## src/rtl/ex_muldiv_unit.sv

```systemverilog
// Iterative WIDTH-bit multiply/divide unit owning HI/LO, fed from the ID/EX register.
// Build option MULDIV_EARLY_EXIT_EN: multiplies stop once the remaining multiplier bits are all zero.
module ex_muldiv_unit #(
   parameter int WIDTH = 32,
   parameter int CNT_W = 6
) (
   input  logic             clk,
   input  logic             rst_n,
   input  logic             iValid,
   input  logic [5:0]       iFun,
   input  logic [WIDTH-1:0] iRegOut1,
   input  logic [WIDTH-1:0] iRegOut2,
   output logic             oStall,
   output logic             oBusy,
   output logic             oDone,
   output logic [WIDTH-1:0] oHi,
   output logic [WIDTH-1:0] oLo,
   output logic [WIDTH-1:0] oMfData
);
   // state | meaning
   // IDLE  | waiting for an op; MTHI/MTLO write and MFHI/MFLO read here
   // BUSY  | one shift-add or restoring-divide step per cycle
   // FIX   | sign correction and HI/LO write; oDone pulses the next cycle

   localparam logic [5:0] FUN_MFHI  = 6'h10;
   localparam logic [5:0] FUN_MTHI  = 6'h11;
   localparam logic [5:0] FUN_MFLO  = 6'h12;
   localparam logic [5:0] FUN_MTLO  = 6'h13;
   localparam logic [5:0] FUN_MULT  = 6'h18;
   localparam logic [5:0] FUN_MULTU = 6'h19;
   localparam logic [5:0] FUN_DIV   = 6'h1A;
   localparam logic [5:0] FUN_DIVU  = 6'h1B;

   typedef enum logic [1:0] {
      IDLE = 2'd0,
      BUSY = 2'd1,
      FIX  = 2'd2
   } stateT;

   stateT state, stateNext;

   logic [CNT_W-1:0]   cnt;
   logic               isMul;
   logic               divZero;
   logic               negRes;
   logic               negRem;
   logic [2*WIDTH-1:0] mcand;
   logic [WIDTH-1:0]   opB;
   logic [WIDTH-1:0]   accHi;
   logic [WIDTH-1:0]   accLo;
   logic [WIDTH-1:0]   hiReg;
   logic [WIDTH-1:0]   loReg;
   logic               doneReg;
   logic               busyReg;

   logic               funMul, funDiv, funMove, funInSet, signedOp;
   logic               signA, signB, rtZero, startOp, lastIter, earlyExit;
   logic [WIDTH-1:0]   absA, absB;
   logic [2*WIDTH-1:0] accSum, prodFix;
   logic [WIDTH:0]     remShift, remDiff;

   assign funMul   = (iFun == FUN_MULT) || (iFun == FUN_MULTU);
   assign funDiv   = (iFun == FUN_DIV)  || (iFun == FUN_DIVU);
   assign funMove  = (iFun == FUN_MFHI) || (iFun == FUN_MFLO) ||
                     (iFun == FUN_MTHI) || (iFun == FUN_MTLO);
   assign funInSet = funMul | funDiv | funMove;
   assign signedOp = (iFun == FUN_MULT) || (iFun == FUN_DIV);

   // Magnitudes are iterated on; signs are reapplied in FIX
   assign signA   = signedOp & iRegOut1[WIDTH-1];
   assign signB   = signedOp & iRegOut2[WIDTH-1];
   assign absA    = signA ? (~iRegOut1 + 1'b1) : iRegOut1;
   assign absB    = signB ? (~iRegOut2 + 1'b1) : iRegOut2;
   assign rtZero  = (iRegOut2 == '0);
   assign startOp = (state == IDLE) & iValid & (funMul | funDiv);

   assign lastIter = (cnt == CNT_W'(WIDTH - 1));
   assign accSum   = {accHi, accLo} + mcand;
   assign remShift = {accHi, accLo[WIDTH-1]};
   assign remDiff  = remShift - {1'b0, opB};
   assign prodFix  = negRes ? (~{accHi, accLo} + 1'b1) : {accHi, accLo};

`ifdef MULDIV_EARLY_EXIT_EN
   // opB still holds the bit consumed this cycle, so look only above it
   assign earlyExit = isMul & (opB[WIDTH-1:1] == '0);
`else
   assign earlyExit = 1'b0;
`endif

   assign oStall = iValid & funInSet & busyReg;
   assign oBusy  = busyReg;
   assign oDone  = doneReg;
   assign oHi    = hiReg;
   assign oLo    = loReg;

   always_comb begin
      oMfData = '0;
      if (iValid && iFun == FUN_MFHI) begin
         oMfData = hiReg;
      end else if (iValid && iFun == FUN_MFLO) begin
         oMfData = loReg;
      end
   end

   always_ff @(posedge clk or negedge rst_n) begin
      if (!rst_n) begin
         state <= IDLE;
      end else begin
         state <= stateNext;
      end
   end

   always_comb begin
      stateNext = state;
      case (state)
         IDLE: begin
            if (startOp) begin
               stateNext = (funDiv && rtZero) ? FIX : BUSY;
            end
         end
         BUSY: begin
            if (lastIter || earlyExit) begin
               stateNext = FIX;
            end
         end
         FIX:     stateNext = IDLE;
         default: stateNext = IDLE;
      endcase
   end

   always_ff @(posedge clk or negedge rst_n) begin
      if (!rst_n) begin
         cnt     <= '0;
         isMul   <= 1'b0;
         divZero <= 1'b0;
         negRes  <= 1'b0;
         negRem  <= 1'b0;
         mcand   <= '0;
         opB     <= '0;
         accHi   <= '0;
         accLo   <= '0;
         hiReg   <= '0;
         loReg   <= '0;
         doneReg <= 1'b0;
         busyReg <= 1'b0;
      end else begin
         doneReg <= 1'b0;
         busyReg <= (stateNext != IDLE);
         case (state)
            IDLE: begin
               if (startOp) begin
                  cnt     <= '0;
                  isMul   <= funMul;
                  divZero <= funDiv & rtZero;
                  negRes  <= signA ^ signB;
                  negRem  <= signA;
                  mcand   <= funMul ? {{WIDTH{1'b0}}, absA} : '0;
                  opB     <= absB;
                  // A zero divisor skips BUSY; the raw dividend rides in accHi to FIX
                  accHi   <= (funDiv && rtZero) ? iRegOut1 : '0;
                  accLo   <= funMul ? '0 : absA;
               end else if (iValid && iFun == FUN_MTHI) begin
                  hiReg <= iRegOut1;
               end else if (iValid && iFun == FUN_MTLO) begin
                  loReg <= iRegOut1;
               end
            end
            BUSY: begin
               cnt <= cnt + 1'b1;
               if (isMul) begin
                  if (opB[0]) begin
                     {accHi, accLo} <= accSum;
                  end
                  mcand <= mcand << 1;
                  opB   <= opB >> 1;
               end else if (!remDiff[WIDTH]) begin
                  accHi <= remDiff[WIDTH-1:0];
                  accLo <= {accLo[WIDTH-2:0], 1'b1};
               end else begin
                  accHi <= remShift[WIDTH-1:0];
                  accLo <= {accLo[WIDTH-2:0], 1'b0};
               end
            end
            FIX: begin
               doneReg <= 1'b1;
               if (divZero) begin
                  hiReg <= accHi;
                  loReg <= '1;
               end else if (isMul) begin
                  {hiReg, loReg} <= prodFix;
               end else begin
                  loReg <= negRes ? (~accLo + 1'b1) : accLo;
                  hiReg <= negRem ? (~accHi + 1'b1) : accHi;
               end
            end
            default: ;
         endcase
      end
   end

endmodule

```

## config.mk

```make
export PLATFORM = ihp-sg13g2
export DESIGN_NAME = ex_muldiv_unit
export DESIGN_NICKNAME = d
export VERILOG_FILES = /design/src/rtl/ex_muldiv_unit.sv
export SDC_FILE = /design/constraint.sdc
export NUM_CORES = 1
export LEC_CHECK = 0
export BUFFER_PORTS_ARGS = -buffer_cell sg13g2_buf_2
export CAP_MARGIN = 0
export CELL_PAD_IN_SITES_DETAIL_PLACEMENT = 1
export CELL_PAD_IN_SITES_GLOBAL_PLACEMENT = 1
export CORE_ASPECT_RATIO = 1.5
export CORE_MARGIN = 20
export CORE_UTILIZATION = 30
export DETAILED_ROUTE_END_ITERATION = 8
export GPL_ROUTABILITY_DRIVEN = 0
export PLACE_DENSITY = 0.65
export RECOVER_POWER = 100
export SETUP_SLACK_MARGIN = 0.2
export SLEW_MARGIN = 20
export SYNTH_ARGS = -nofsm -noshare
export SYNTH_HDL_FRONTEND = slang
export SYNTH_SLANG_ARGS = --single-unit
```

## constraint.sdc

```tcl
create_clock -name clk -period 7.6 [get_ports clk]
set_input_delay 1.14 -clock clk [delete_from_list [all_inputs] [get_ports clk]]
set_output_delay 1.14 -clock clk [all_outputs]
set_load 0.02 [all_outputs]
```

==> results of run 1 <==
[sequential cells by signal (all words and copies together) (netlist names)]
name / cells
mcand: 64
accHi: 32
accLo: 32
oHi: 32
oLo: 32
opB: 32
cnt: 6
state: 2
divZero: 1
isMul: 1
negRem: 1
negRes: 1
oBusy: 1
oDone: 1
[cells in the mapped netlist, drive strengths merged (69+ instances only)]
cell type / count / area, um^2
xor2: 69 / 1000
a22oi: 116 / 1260
xnor2: 204 / 2960
buf: 417 / 3570
a21oi: 248 / 2280
nand3: 91 / 826
o21ai: 353 / 3200
and2: 95 / 862
dfrbpq: 238 / 11700
nor2: 287 / 2090
nor3: 84 / 777
nand2: 267 / 1940
a221oi: 82 / 1190
inv: 140 / 764
a21o: 80 / 1020
nand2b: 75 / 680
[worst register-to-register path: stages, from the launching register on]
cell and delay [ns]:
dfrbpq_1 0.21, buf_1 0.20, inv_1 0.20, o21ai_1 0.14, o21ai_1 0.13, a22oi_1 0.29, nand4_1 0.46, a221oi_1 0.48
a221oi_1 0.18, nor4_1 0.21, xnor2_1 0.30, buf_1 0.29, buf_1 0.23, nor2_1 0.09, xnor2_1 0.10, nor2_1 0.07
o21ai_1 0.07, a22oi_1 0.10
[final cells by class]
cell class	count	area, um^2
Fill cell	9683	88400
Sequential cell	238	11700
Inverter	140	764
Timing Repair Buffer	450	3390
Multi-Input combinational cell	2286	23000
Clock inverter	1	7.26
Clock buffer	41	1860
[cells in the final DEF, fill, tap and decap left out, drive strengths merged, types with 35 or more instances in the layout]
master  instances
buf           491
o21ai         353
nor2          287
nand2         267
a21oi         248
dfrbpq        238
xnor2         204
inv           141
a22oi         116
and2           95
nand3          91
nor3           84
a221oi         82
a21o           80
nand2b         75
xor2           69
mux2           39
nor2b          39
nor4           39
or2            35
[metal layers]
metal   share of wire (%)  vias up  GRT usage [%]
Metal1                  -    10800              -
Metal2                 54    10800           26.9
Metal3                 39      823           13.8
Metal4                6.5       10          0.844
Metal5              0.038        -              0
[power groups by stage]
| stage | sequential, W | clock [W] | combinational [W] |
|---|---|---|---|
| 2_1_floorplan | 0.00240 | 0 | 0.00292 |
| 3_3_place_gp | 0.00275 | 0 | 0.00335 |
| 3_5_place_dp | 0.00275 | 0 | 0.00338 |
| 4_1_cts | 0.00274 | 0.00122 | 0.00340 |
| 5_1_grt | 0.00280 | 0.00127 | 0.00377 |
| 6_report | 0.00274 | 0.00123 | 0.00342 |
[worst paths after layout]
kind / from / endpoint / slack [ns] / cells after the start
worst min-delay path: cnt[3]$_DFFE_PN0P_ / cnt[3]$_DFFE_PN0P_ / 0.29 / 2
max in group asynchronous: rst_n / oLo[13]$_DFFE_PN0P_ / 4.86 / 7
min in group asynchronous: rst_n / opB[4]$_DFFE_PN0P_ / 1.13 / 1
worst max-delay path: iFun[4] / oMfData[24] / 3.45 / 10
worst max register to register: accHi[0]$_DFFE_PN0P_ / accHi[6]$_DFFE_PN0P_ / 3.72 / 17
worst min register to register: cnt[3]$_DFFE_PN0P_ / cnt[3]$_DFFE_PN0P_ / 0.29 / 2
[stage by stage]
stage                     worst slack [ns]  hold slack (ns)
after global routing                  3.29            0.307
after detailed placement              3.46            0.283
after CTS                             3.46            0.289
final                                 3.45            0.288
after global placement                3.54            0.279
after floorplan                       4.35            0.266
[kinds of logic after synthesis]
group | count (synthesis) | synth area share, %
flip-flops | 238 | 29.9
AND/OR/NAND/NOR | 1095 | 24.1
XOR/XNOR | 273 | 10.2
multiplexers | 39 | 1.81
AO/OA/AOI/OAI | 879 | 22.9
buffers and inverters | 557 | 11.1
==> out/metrics.cfg, run 1 <==
[outcome]
status=finished clean

[sta]
period_needed_ns=4.15
drv_fanout=0
finClkSkew_ns=0.00774
fin_setup_tns_ns=0
max_clock_freq_mhz=241
drv_slew=0
tightest_slew_ns=0.761
timing.final.crit_share_pct=54.6
finalHoldViolCount=0
setup_viol=0
rsz0062_at_grt=false
slew_headroom_pct=69.7

[pwr]
pwr-share-clk_pct=16.6
p_total_w=0.00739
power_switching_w=0.00301
seq_power_share_pct=37.1
max-vdd-ir-drop_uv=4060
p_comb_share_pct=46.3
p_per_area_nw_per_um2=182
p_int_w=0.00437
switching_share_pct=40.8
power_leakage_nw=5410

[route]
firstDrtPassIters=5
drc_errors=0
route.metal3.wl_um=49500
wl_metal2_um=68100
drt-total-wl_um=126000
vias_per_cell=7.11
ant_nets=0
metal4_length_um=8120
wl_per_cell_um=39.9
drt_iter0_drc=1784
vias=22400

[place]
place_area_um2=39000
dpl.hpwl_um=103000
dp.cells=3114
io_buffers=171

[final_layout]
final_area_um2=40600
final_cells=3156
nets=3228
drive_gt1_share_pct=3.93
final_core_util_pct=31.5
diodes=0
syn_to_final_growth_pct=4.12

[clock_network]
clock_latency_ns=0.28
numCtsBuffers=39
clk_pin_slew_ns=0.03
cts_sinks=238
ctsResizeCount=0
clock_path_buffers=3
hold_buffers=0
clockRootBuffer=buf_16
cts_tree=built
htreeDepth=3
postCtsSetupBuffers=0

[setup_path]
path_class=in -> out
cp.arrival_ns=3.01
slowest_stage=nand3b_1
crit_path_cell_trace=buf_2, inv_1, nor3_1, and2_1, nand3b_1, buf_1, buf_1, buf_1, nor2_1, buf_1
cp-start-kind=primary input
crit_family=simple AND/OR/NAND/NOR gates
critPathMaxStageDelay_ns=0.43
crit_path_end_kind=output port
critical_path_required_ns=6.46
crit_fanout=7
cp_common_cell=buf_1
path_buf_inv=6

[die]
dieHeight_um=482
std_cell_rows=116
die-area_um2=161000
die_x_um=334
well_tap_count=0
core_um2=129000
initial_core_util_pct=30.2
io_pins=172

[grt]
grt_max_degree=9
grt_usage_pct=10.0
grt_pass1_wl_um=180000
overflow=0
antenna_found_initial=0
grt_pass1_vias=21600

[logic_synthesis]
dominantRegCellSynth=dfrbpq_1
syn_area_per_cell_um2=12.7
syn_nets=3154
yosysSeqAreaShare_pct=29.9
syn-cell-area_um2=39000
yosysWarnings=1
synth.distinct_cells=38
syn_inst=3081
ys_ff_latch=238

[run]
cap_viol_max_count=0

[min_path]
hold_class=reg -> reg

Power figures use the tool's default switching activity.
==> inputs of run 2 (changes only) <==
clock period = 3.83 ns   (was 7.6 ns; I/O delays follow)
==> out/metrics.cfg, run 2 (synthesis gave the netlist of run 1 again) <==
[die]
core_um2=129000
well_tap_count=0
die_x_um=334
std_cell_rows=116
dieHeight_um=482
die-area_um2=161000
io_pins=172
initial_core_util_pct=30.2

[route]
ant_nets=0
vias_per_cell=7.12
drt_iter0_drc=1719
firstDrtPassIters=5
drc_errors=0
vias=22700
wl_per_cell_um=40.0
drt-total-wl_um=128000

[setup_path]
crit_path_end_kind=flop
cp-start-kind=primary input
slowest_stage=nor4_1
cp.arrival_ns=3.56
critical_path_required_ns=3.98
crit_path_cell_trace=buf_1, or4_1, nor4_1, nand3_1, nor4_1, nor2b_1, nand3b_1, nor4_1, and2_1, nor2_1, xor2_1, a221oi_1, nand2b_1, a21oi_1, a21oi_1
path_class=in -> reg
cp_common_cell=nor4_1
path_buf_inv=1
critPathMaxStageDelay_ns=0.33
crit_family=simple AND/OR/NAND/NOR gates
crit_fanout=6

[clock_network]
htreeDepth=3
ctsResizeCount=0
clockRootBuffer=buf_16
numCtsBuffers=39
clock_latency_ns=0.28
clock_path_buffers=3
cts_tree=built
clk_pin_slew_ns=0.03
cts_sinks=238

[final_layout]
largest_reg_flops=64
top_register=mcand
mostFrequentLayoutCell=buf_1
multi_input_area_um2=23000
final_core_util_pct=31.7
drive_gt1_share_pct=4.23
fill_cells=9717
nets=3260
mostFrequentLayoutCells=402 x buf_1, 353 x o21ai_1, 286 x nor2_1, 267 x nand2_1, 244 x a21oi_1
syn_to_final_growth_pct=4.83
ff_latch_area_um2=11700

[pwr]
p_per_area_nw_per_um2=361
max-vdd-ir-drop_uv=6210
power_leakage_nw=5390

[min_path]
hold_class=reg -> reg

[sta]
max_clock_freq_mhz=294
drv_fanout=0
tightest_slew_ns=0.768
drv_slew=0
finalHoldViolCount=0
period_needed_ns=3.41
setup_viol=0
slew_headroom_pct=69.4
rsz0062_at_grt=false
finClkSkew_ns=0.00689
timing.final.crit_share_pct=89.0
fin_setup_tns_ns=0

[place]
io_buffers=171
dpl.hpwl_um=105000

[grt]
overflow=0
antenna_found_initial=0
grt_max_degree=9
grt_usage_pct=10.1
grt_pass1_wl_um=182000
grt_pass1_vias=21900

[run]
cap_viol_max_count=0

[outcome]
status=finished clean

-- run 2: routing by layer --
metal | wire length, um | vias up | track usage, %
Metal2 | 68000 | 11000 | 27.3
Metal3 | 50000 | 835 | 13.9
Metal4 | 9090 | 20 | 0.833
Metal1 | - | 10800 | -
Metal5 | 342 | - | 0.0635
-- run 2: path summary, 6_finish.rpt --
path	startpoint	end	slack, ns	cells after the start
setup / recovery	iRegOut1[3]	accLo[26]$_DFFE_PN0P_	0.42	15
hold / removal	mcand[42]$_DFFE_PN0P_	mcand[42]$_DFFE_PN0P_	0.29	2
setup reg to reg	accLo[0]$_DFFE_PN0P_	oHi[31]$_DFFE_PN0P_	0.47	15
hold reg to reg	mcand[42]$_DFFE_PN0P_	mcand[42]$_DFFE_PN0P_	0.29	2
max in group asynchronous	rst_n	mcand[7]$_DFFE_PN0P_	1.83	5
min in group asynchronous	rst_n	opB[9]$_DFFE_PN0P_	1.05	2
-- run 2: report_power, final --
| group | total [W] | internal [W] | switching (W) |
|---|---|---|---|
| registers | 0.00543 | 0.00455 | 0.000888 |
| logic | 0.00691 | 0.00262 | 0.00429 |
| clock network | 0.00243 | 0.00156 | 0.000870 |
| total | 0.0148 | 0.00873 | 0.00605 |
-- run 2: repair_timing --
| action | in CTS | in global routing |
|---|---|---|
| setup buffers | 0 | 3 |
| setup endpoints to repair | 0 | 4 |
| hold buffers | 0 | 0 |
-- run 2: final cells by class --
type | count | share of cell area, %
Multi-Input combinational cell | 2286 | 56.1
Sequential cell | 238 | 28.5
Timing Repair Buffer | 482 | 8.95
Clock buffer | 41 | 4.55
Inverter | 140 | 1.87
Clock inverter | 1 | 0.0177
Antenna cell | 1 | 0.0133
-- run 2: through the flow --
step	power [W]	std cells	setup WS (ns)	hold WS, ns	cell area, um^2
after floorplan	0.0105	3081	1.15	0.266	39000
after global placement	0.0122	3143	0.451	0.275	39300
after detailed placement	0.0123	3143	0.439	0.284	39300
after CTS	0.0148	3185	0.491	0.291	41200
after global routing	0.0157	3188	0.187	0.306	40900
final	0.0148	3189	0.423	0.292	40900
-- run 2: tightest hold or removal path, stage by stage (launching register included) --
cell      delay, ns
dfrbpq_1       0.17
nand3_1        0.04
o21ai_1        0.04
==> inputs of run 3 (changes only) <==
ABC_AREA = 1   (was not set)
PLACE_DENSITY = 0.62   (was 0.65)
SETUP_SLACK_MARGIN = 0.02   (was 0.2)
==> out/metrics.cfg, run 3 <==
[grt]
grt_pass1_wl_um=179000
grt_use_metal4_pct=0.318
use_metal2_pct=29.1
busiest_layer=Metal2
grt_pass1_vias=22100
overflow=0
grt_max_degree=9
grt_usage_pct=10.8
groute.layer.metal3.usage_pct=15.1
antenna_found_initial=0

[pwr]
max-vdd-ir-drop_uv=17800
p_per_area_nw_per_um2=364
p_total_w=0.0151
power_switching_w=0.00640
p_comb_share_pct=48.4
p_int_w=0.00873
pwr-share-clk_pct=16.0
power_leakage_nw=4510
seq_power_share_pct=35.6
switching_share_pct=42.3

[logic_synthesis]
synthTopCellsByArea=dfrbpq_1 33%, nand2_1 13%, o21ai_1 7.9%
yosysTopAreaCell=dfrbpq_1
syn_area_per_cell_um2=11.4
yosys.area.top_type_share_pct=32.8
ys_ff_latch=238
synth.distinct_cells=33
yosysSeqAreaShare_pct=32.8
syn_inst=3108
syn_nets=3181
synth_common_cells=627 x nand2_1, 378 x inv_1, 310 x o21ai_1
syn-cell-area_um2=35600
yosysWarnings=1
dominantRegCellSynth=dfrbpq_1
yosysMostFrequentCell=nand2_1

[die]
io_pins=172
std_cell_rows=110
initial_core_util_pct=30.5
die_x_um=321
well_tap_count=0
core_um2=117000
die-area_um2=148000
dieHeight_um=462

[clock_network]
clock_path_buffers=3
hold_buffers=0
htreeDepth=3
clk_pin_slew_ns=0.03
cts_sinks=238
numCtsBuffers=39
clockRootBuffer=buf_16
clock_latency_ns=0.28
cts_tree=built

[final_layout]
mostFrequentLayoutCells=592 x nand2_1, 564 x buf_1, 363 x inv_1, 310 x o21ai_1, 280 x nor2_1
diodes=0
top_register=mcand
drive_gt1_share_pct=8.57
syn_to_final_growth_pct=16.8
largest_reg_flops=64
final_cells=3631
fill_cells=9105
nets=3703
mostFrequentLayoutCell=nand2_1

[setup_path]
cp_common_cell=nor2_2
critical_path_required_ns=3.99
critPathMaxStageDelay_ns=0.18
path_buf_inv=14
crit_fanout=4
crit_path_end_kind=flop
slowest_stage=dfrbpq_2
cp-start-kind=flop
cp.arrival_ns=4.07
path_class=reg -> reg
crit_family=simple AND/OR/NAND/NOR gates

[route]
firstDrtPassIters=5
drt-total-wl_um=127000
ant_nets=0
wl_per_cell_um=34.9
drc_errors=0
vias=23100
drt_iter0_drc=1552
route.metal3.wl_um=49400
wl_metal2_um=69200
metal4_length_um=7870
vias_per_cell=6.35

[sta]
slew_headroom_pct=76.1
finalHoldViolCount=0
setup_viol=13
drv_slew=0
fin_setup_tns_ns=-0.521
tightest_slew_ns=0.600
rsz0062_at_grt=true
setup_ws_ns=-0.0846
finClkSkew_ns=0.00810
drv_fanout=0
timing.final.crit_share_pct=102
period_needed_ns=3.91
max_clock_freq_mhz=255
whs_ns=0.290

[min_path]
hold_class=reg -> reg

[place]
io_buffers=171
dpl.hpwl_um=106000
dp_slack_ns=-0.148
dp.cells=3477

[outcome]
status=finished, violations left
violations=negative setup slack

[run]
cap_viol_max_count=0

## run 3: final cells by class
class                   instances  area [um^2]  share of cell area, %
multi-input cells            2259        20400                   49.0
clock inverters                 1         7.26                 0.0175
repair buffers                700         5480                   13.2
clock buffers                  41         1860                   4.47
inverters                     392         2190                   5.27
flip-flops and latches        238        11700                   28.1
## run 3: worst min-delay path, delay by kind of cell (launching register included)
family	cells	cell delay [ns]
DFF	1	0.17
AOI/OAI and AO/OA	1	0.05
and+or+nand+nor	1	0.04
## run 3: timing repair
item | in CTS | in global routing
endpoints found under the setup margin | 3 | 81
resized for setup | 1 | 100
pin swaps | 0 | 45
setup buffers | 3 | 114
## run 3: worst paths after layout
kind,from,slack [ns],cells after the start,end
worst max-delay path,accLo[0]$_DFFE_PN0P_,-0.08,47,oHi[26]$_DFFE_PN0P_
worst min-delay path,cnt[4]$_DFFE_PN0P_,0.29,2,cnt[4]$_DFFE_PN0P_
worst max register to register,accLo[0]$_DFFE_PN0P_,-0.08,47,oHi[26]$_DFFE_PN0P_
worst min register to register,cnt[4]$_DFFE_PN0P_,0.29,2,cnt[4]$_DFFE_PN0P_
max in group asynchronous,rst_n,1.98,5,oLo[17]$_DFFE_PN0P_
min in group asynchronous,rst_n,0.99,2,mcand[32]$_DFFE_PN0P_
## run 3: through the flow
step	util (%)	instance area, um^2
after floorplan	-	35600
after global placement	33.1	38600
after detailed placement	33.1	38600
after CTS	34.7	40500
after global routing	35.6	41600
final	35.6	41600
## run 3: power groups by stage
stage	combinational (W)	clock (W)	sequential (W)
6_report	0.00732	0.00242	0.00539
3_5_place_dp	0.00705	0	0.00541
5_1_grt	0.00817	0.00253	0.00549
2_1_floorplan	0.00484	0	0.00501
3_3_place_gp	0.00696	0	0.00541
4_1_cts	0.00709	0.00243	0.00539
## run 3: per-layer routing
metal / share of wire, % / vias to the layer above
Metal5: 0.11 / -
Metal4: 6.2 / 10
Metal3: 39 / 801
Metal2: 55 / 10800
Metal1: - / 11400
## run 3: logic make-up (layout without fill, tap and decap cells)
| family | after synthesis | count (layout) | synth area share (%) |
|---|---|---|---|
| compound gates | 778 | 778 | 21.2 |
| flops | 238 | 238 | 32.8 |
| simple gates | 1378 | 1378 | 31.0 |
| xor+xnor | 103 | 103 | 4.20 |
| buf+inv | 611 | 1134 | 10.8 |
